--- src/rtl/order_tx_if.sv ---
// Order frame byte stream: order_tx drives data/valid/last, the consumer drives ready.
interface order_tx_if;
    logic [7:0] tx_data;
    logic       tx_valid;
    logic       tx_ready;
    logic       tx_last;

    modport master (
        output tx_data,
        output tx_valid,
        output tx_last,
        input  tx_ready
    );

    modport slave (
        input  tx_data,
        input  tx_valid,
        input  tx_last,
        output tx_ready
    );
endinterface

--- src/rtl/order_tx.sv ---
// Order transmitter: turns buy/sell requests into A5-framed order bytes, tracks the
// net position against MAX_POS and counts dropped requests (saturating).
// Optional feature macro ORDER_TX_CHECKSUM_EN: appends an XOR checksum byte (4-byte frames);
// undefined gives 3-byte frames with no checksum logic.
module order_tx #(
    parameter int unsigned MAX_POS  = 8,
    parameter int unsigned COOLDOWN = 4
) (
    input  logic              clk,
    input  logic              rst,
    input  logic              buy_signal,
    input  logic              sell_signal,
    input  logic [7:0]        price,
    order_tx_if.master        tx,
    output logic [7:0]        position,
    output logic [7:0]        drop_count,
    output logic              busy
);

`ifdef ORDER_TX_CHECKSUM_EN
    localparam logic [1:0] LastIdx = 2'd3;
`else
    localparam logic [1:0] LastIdx = 2'd2;
`endif

    localparam logic [7:0]        SyncByte = 8'hA5;
    localparam logic signed [7:0] PosMax   = 8'(MAX_POS);
    localparam logic signed [7:0] PosMin   = -PosMax;
    localparam logic [7:0]        CoolLoad = 8'(COOLDOWN);

    typedef enum logic [1:0] {StIdle, StSend, StCool} state_e;

    state_e            state_q, state_d;
    logic [1:0]        idx_q, idx_d;
    logic              side_q, side_d;
    logic [7:0]        price_q, price_d;
    logic [3:0]        seq_q, seq_d;
    logic signed [7:0] pos_q, pos_d;
    logic [7:0]        drop_q, drop_d;
    logic [7:0]        cool_q, cool_d;
    logic              drop_evt;
    logic [7:0]        hdr_byte;

    assign hdr_byte = {side_q, 3'b000, seq_q};

    // Next-state: request arbitration in IDLE, byte handshake in SEND, countdown in COOL.
    always_comb begin
        state_d  = state_q;
        idx_d    = idx_q;
        side_d   = side_q;
        price_d  = price_q;
        seq_d    = seq_q;
        pos_d    = pos_q;
        cool_d   = cool_q;
        drop_evt = 1'b0;

        unique case (state_q)
            StIdle: begin
                if (buy_signal && sell_signal) begin
                    drop_evt = 1'b1;
                end else if (buy_signal) begin
                    if (pos_q < PosMax) begin
                        side_d  = 1'b1;
                        price_d = price;
                        pos_d   = pos_q + 8'sd1;
                        idx_d   = 2'd0;
                        state_d = StSend;
                    end else begin
                        drop_evt = 1'b1;
                    end
                end else if (sell_signal) begin
                    if (pos_q > PosMin) begin
                        side_d  = 1'b0;
                        price_d = price;
                        pos_d   = pos_q - 8'sd1;
                        idx_d   = 2'd0;
                        state_d = StSend;
                    end else begin
                        drop_evt = 1'b1;
                    end
                end
            end
            StSend: begin
                drop_evt = buy_signal | sell_signal;
                if (tx.tx_ready) begin
                    if (idx_q == LastIdx) begin
                        seq_d  = seq_q + 4'd1;
                        cool_d = CoolLoad;
                        // A zero cooldown skips COOL entirely.
                        state_d = (CoolLoad == 8'd0) ? StIdle : StCool;
                    end else begin
                        idx_d = idx_q + 2'd1;
                    end
                end
            end
            StCool: begin
                drop_evt = buy_signal | sell_signal;
                cool_d   = cool_q - 8'd1;
                if (cool_q <= 8'd1) begin
                    state_d = StIdle;
                end
            end
            default: begin
                state_d = StIdle;
            end
        endcase

        drop_d = (drop_evt && (drop_q != 8'hFF)) ? drop_q + 8'd1 : drop_q;
    end

    // State registers with synchronous reset; reset also discards any frame in flight.
    always_ff @(posedge clk) begin
        if (rst) begin
            state_q <= StIdle;
            idx_q   <= 2'd0;
            side_q  <= 1'b0;
            price_q <= 8'd0;
            seq_q   <= 4'd0;
            pos_q   <= 8'sd0;
            drop_q  <= 8'd0;
            cool_q  <= 8'd0;
        end else begin
            state_q <= state_d;
            idx_q   <= idx_d;
            side_q  <= side_d;
            price_q <= price_d;
            seq_q   <= seq_d;
            pos_q   <= pos_d;
            drop_q  <= drop_d;
            cool_q  <= cool_d;
        end
    end

    // Output byte mux; data is forced to zero outside SEND.
    always_comb begin
        tx.tx_data  = 8'd0;
        tx.tx_valid = (state_q == StSend);
        tx.tx_last  = (state_q == StSend) && (idx_q == LastIdx);
        if (state_q == StSend) begin
            case (idx_q)
                2'd0:    tx.tx_data = SyncByte;
                2'd1:    tx.tx_data = hdr_byte;
                2'd2:    tx.tx_data = price_q;
`ifdef ORDER_TX_CHECKSUM_EN
                2'd3:    tx.tx_data = SyncByte ^ hdr_byte ^ price_q;
`endif
                default: tx.tx_data = 8'd0;
            endcase
        end
    end

    assign position   = pos_q;
    assign drop_count = drop_q;
    assign busy       = (state_q != StIdle);

endmodule

--- src/flat_wrapper.sv ---
// flat-port wrapper written by rule: the top's interface ports become plain ports
module order_tx_flat 
#(
    parameter int unsigned MAX_POS  = 8,
    parameter int unsigned COOLDOWN = 4
)
  (clk, rst, buy_signal, sell_signal, price, position, drop_count, busy, tx_tx_data, tx_tx_valid, tx_tx_last, tx_tx_ready);
  order_tx_if tx_i ();
  input  logic clk;
  input  logic rst;
  input  logic buy_signal;
  input  logic sell_signal;
  input  logic [7:0] price;
  output logic [7:0] position;
  output logic [7:0] drop_count;
  output logic busy;
  output wire logic [$bits(tx_i.tx_data)-1:0] tx_tx_data;
  output wire logic [$bits(tx_i.tx_valid)-1:0] tx_tx_valid;
  output wire logic [$bits(tx_i.tx_last)-1:0] tx_tx_last;
  input wire logic [$bits(tx_i.tx_ready)-1:0] tx_tx_ready;
  assign tx_tx_data = tx_i.tx_data;
  assign tx_tx_valid = tx_i.tx_valid;
  assign tx_tx_last = tx_i.tx_last;
  assign tx_i.tx_ready = tx_tx_ready;
  order_tx #(.MAX_POS(MAX_POS), .COOLDOWN(COOLDOWN)) u_core (.clk(clk), .rst(rst), .buy_signal(buy_signal), .sell_signal(sell_signal), .price(price), .tx(tx_i), .position(position), .drop_count(drop_count), .busy(busy));
endmodule
--- config.mk ---
export PLATFORM = asap7
export DESIGN_NAME = order_tx_flat
export DESIGN_NICKNAME = d
export VERILOG_FILES = /design/src/rtl/order_tx_if.sv /design/src/rtl/order_tx.sv /design/src/flat_wrapper.sv
export SDC_FILE = /design/constraint.sdc
export NUM_CORES = 1
export LEC_CHECK = 0
export BUFFER_PORTS_ARGS = -buffer_cell BUFx2_ASAP7_75t_R
export CORE_ASPECT_RATIO = 0.6
export CORE_UTILIZATION = 57
export CORNER = TC
export DETAILED_ROUTE_END_ITERATION = 10
export GPL_TIMING_DRIVEN = 0
export HOLD_SLACK_MARGIN = 5.0
export PLACE_DENSITY = 0.85
export SKIP_CTS_REPAIR_TIMING = 1
export SLEW_MARGIN = 20
export SYNTH_ARGS = -nofsm -noshare
export SYNTH_HDL_FRONTEND = slang
export SYNTH_SLANG_ARGS = --single-unit
--- constraint.sdc ---
# times in ps, capacitances in fF
create_clock -name clk -period 320 [get_ports clk]
set_clock_uncertainty 15 [all_clocks]
set_input_delay 0 -clock clk [delete_from_list [all_inputs] [get_ports clk]]
set_output_delay 0 -clock clk [all_outputs]
set_load 1 [all_outputs]
==> metrics.md <==
| Metric | Value |
|---|---|
| Worst setup path category | `reg2reg` |
| Main flop type after synthesis | `DFFHQNx1` |
| Synth Cell Area | `34.1 um^2` |
| Final WL | `700 um` |
| M3 routed wirelength | `321 um` |
| Ports | `40` |
| Fin crit share | `0.976` |
| Placed wire-length estimate | `490 um` |
| Clk pin slew, worst setup/hold paths | `38 ps` |
| Max-slew headroom | `0.803` |
| #FFs+latches synth | `41` |
| Max-capacitance violation count | `0` |
| Status | `complete, no violations` |
| Maximum clock frequency | `3200 MHz` |
| Vias in the first global route | `2331` |
| Post-synth ARST share | `0` |
| CP peak stage delay | `59 ps` |
| Final GP Congestion | `0.541` |
| Initial DRC Count | `60` |
| Ys Warns | `1` |
| Fin area | `42.0 um^2` |
| Cell taking the most area after synthesis | `DFFHQNx1` |
| Clk Latency, worst-skew pair | `56 ps` |
| Area Growth Syn to Fin | `23.2%` |
| Global-route wire length before repair | `1050 um` |
| Cts bufs inserted | `5` |
| Die H | `7.99 um` |
| Most common cell in the netlist | `DFFHQNx1` |
| Core area | `56.3 um^2` |
| Cell Chain, Critical Path | `BUFx6f, OR4x1, OA211x2, AO221x2, BUFx12f, NAND3x2, OA211x2` |
| Vias per cell | `6.82` |
| Crit path buffers/inverters | `2` |
| Global Route Usage Sum | `0.0820` |
| Most frequent CP cell | `OA211x2` |
| Final setup fails | `0` |
| Wire length on M2 | `285 um` |
| Critical path's slowest cell | `DFFHQNx1` |
| Fin crit period | `312 ps` |
| Fin nets | `370` |
| Fraction of layout cells with a size suffix above 1 | `0.489` |
| Grt total ovfl | `0` |
| P_leak | `40.3 nW` |
| Depth of the CTS H-tree | `2` |
| Post-synthesis cell count | `269` |
| # diodes | `0` |
| Initial Util | `0.606` |
| Cell family with most CP delay | `compound AO/OA/AOI/OAI gates` |
| Total number of vias | `2713` |
| Tightest Pin Transition | `63.1 ps` |
| DRC Markers | `0` |
| Worst EP arrival | `340 ps` |
| CTS tree | `done` |
| Synth top area share | `0.350` |
| Setup_tns | `0 ps` |
| Worst Setup Start Kind | `register` |
| CTS max path bufs | `2` |
| Hold Path Class | `in2reg` |
| Endpoints failing hold | `0` |
| Synth top area cells | `DFFHQNx1 (35%), NAND2x1 (6.4%), OA211x2 (5.8%)` |
| Syn nets | `283` |
| ANT nets after route | `0` |
| Die Span X | `12.0 um` |
| Max-slew violations | `0` |
| Root Buffer | `BUFx2` |
| DR pass1 iterations | `4` |
| VDD IR-drop max | `5370 uV` |
| M4 wire length | `76 um` |
| Largest net degree at the start of global routing | `13` |
| Synth top cells by count | `DFFHQNx1 (41), INVx1 (28), NAND2x1 (25)` |
| Synth cell types | `32` |
| Register area share after synthesis | `0.350` |
| RSZ-0062 raised after global routing | `no` |
| DP Area | `38.1 um^2` |
| Power per cell area | `11300 nW/um^2` |
| Mean Syn Cell Area | `0.127 um^2` |
| Port Buffers | `38` |
| Avg WL per Cell | `1.76 um` |
| Clock sink count | `41` |
| # rows | `21` |
| Req. time, crit path | `348 ps` |
| Critical path endpoint category | `register` |
| Critical path fanouts, max | `10` |
| Die area | `95.8 um^2` |
-- cells by family after synthesis --
logic type	share of synthesized area
xor gates and xnor gates	0.0423
adders and majority gates	0.00598
buffers and inverters	0.0868
AOI/OAI and AO/OA	0.215
DFF	0.350
and+or+nand+nor	0.300
-- worst paths after layout --
| check | start | endpoint | slack (ps) | cells after the start |
|---|---|---|---|---|
| worst max-delay path | u_core.position[5] | u_core.drop_count[6] | 8 | 7 |
| worst min-delay path | price[1] | u_core.price_q[1] | 8 | 5 |
| worst max register to register | u_core.position[5] | u_core.drop_count[6] | 8 | 7 |
| worst min register to register | u_core.cool_q[4] | u_core.cool_q[4] | 55 | 2 |
-- worst min-delay path: cells and delay by family --
kind                   cells  cell delay, ps
AOI/OAI and AO/OA          1              30
buffers and inverters      4              66
-- final cells by class --
type / instances / area [um^2]
Buffer: 15 / 1.68
Clock inverter: 1 / 0.0729
Inverter: 29 / 1.28
Tap cell: 42 / 1.22
Sequential cell: 41 / 12.0
Multi-Input combinational cell: 184 / 19.4
Clock buffer: 6 / 0.569
Timing Repair Buffer: 80 / 5.85
Fill cell: 281 / 14.3
-- cell usage in the layout, fill, tap and decap left out --
cell | Yosys | routed
INVx3 | 0 | 1
XOR2x2 | 4 | 4
AND5x2 | 0 | 1
BUFx3 | 2 | 3
AND5x1 | 3 | 2
INVx1 | 28 | 28
OA22x2 | 2 | 2
DFFHQNx2 | 0 | 2
AND4x1 | 5 | 5
NAND2x1 | 25 | 25
BUFx12f | 1 | 1
OA211x2 | 17 | 17
OAI22x1 | 2 | 2
OR2x2 | 2 | 2
AO21x1 | 11 | 11
AND3x2 | 4 | 4
NAND3x2 | 1 | 1
AOI21x1 | 12 | 12
AO221x2 | 1 | 1
BUFx10 | 0 | 1
NOR2x1 | 12 | 12
INVx2 | 1 | 1
NAND3x1 | 1 | 1
BUFx6f | 5 | 5
OR4x1 | 7 | 7
DFFHQNx1 | 41 | 39
OAI21x1 | 7 | 7
AND3x1 | 17 | 17
OR3x1 | 11 | 11
BUFx2 | 7 | 91
FAx1 | 1 | 1
AND3x4 | 1 | 1
OA21x2 | 14 | 14
XNOR2x2 | 5 | 5
OR5x1 | 2 | 2
AND2x2 | 17 | 17
-- registers in the layout (all words and copies together), names as in the netlist --
signal / count
u_core.cool_q: 8
u_core.drop_count: 8
u_core.idx_q: 2
u_core.position: 8
u_core.price_q: 8
u_core.seq_q: 4
u_core.side_q: 1
u_core.state_q: 2
-- per-stage QoR --
step,utilization,worst slack [ps],hold WS [ps],power (W),std cells
after detailed placement,0.677,6.24,14.2,0.000392,349
after floorplan,-,26.2,1.11,0.000358,269
after global routing,0.746,3.13,6.16,0.000491,398
after global placement,0.677,10.7,14.0,0.000390,349
after CTS,0.688,5.73,-51.6,0.000466,356
final,0.746,7.71,8.25,0.000476,398
-- layer usage --
metal | global-route usage | share of wire
M2 | 0.209 | 0.41
M5 | 0.0202 | 0.024
M7 | 0 | 0
M4 | 0.0345 | 0.11
M6 | 0 | 0
M3 | 0.140 | 0.46
-- report_power, final --
part / leakage, nW / internal, W / switching, W
Clock: 0.725 / 0.0000304 / 0.0000501
Combinational: 30.4 / 0.0000997 / 0.0000946
Sequential: 9.21 / 0.000182 / 0.0000195
Total: 40.3 / 0.000312 / 0.000164
No activity file was read; power rests on OpenSTA's default activity.
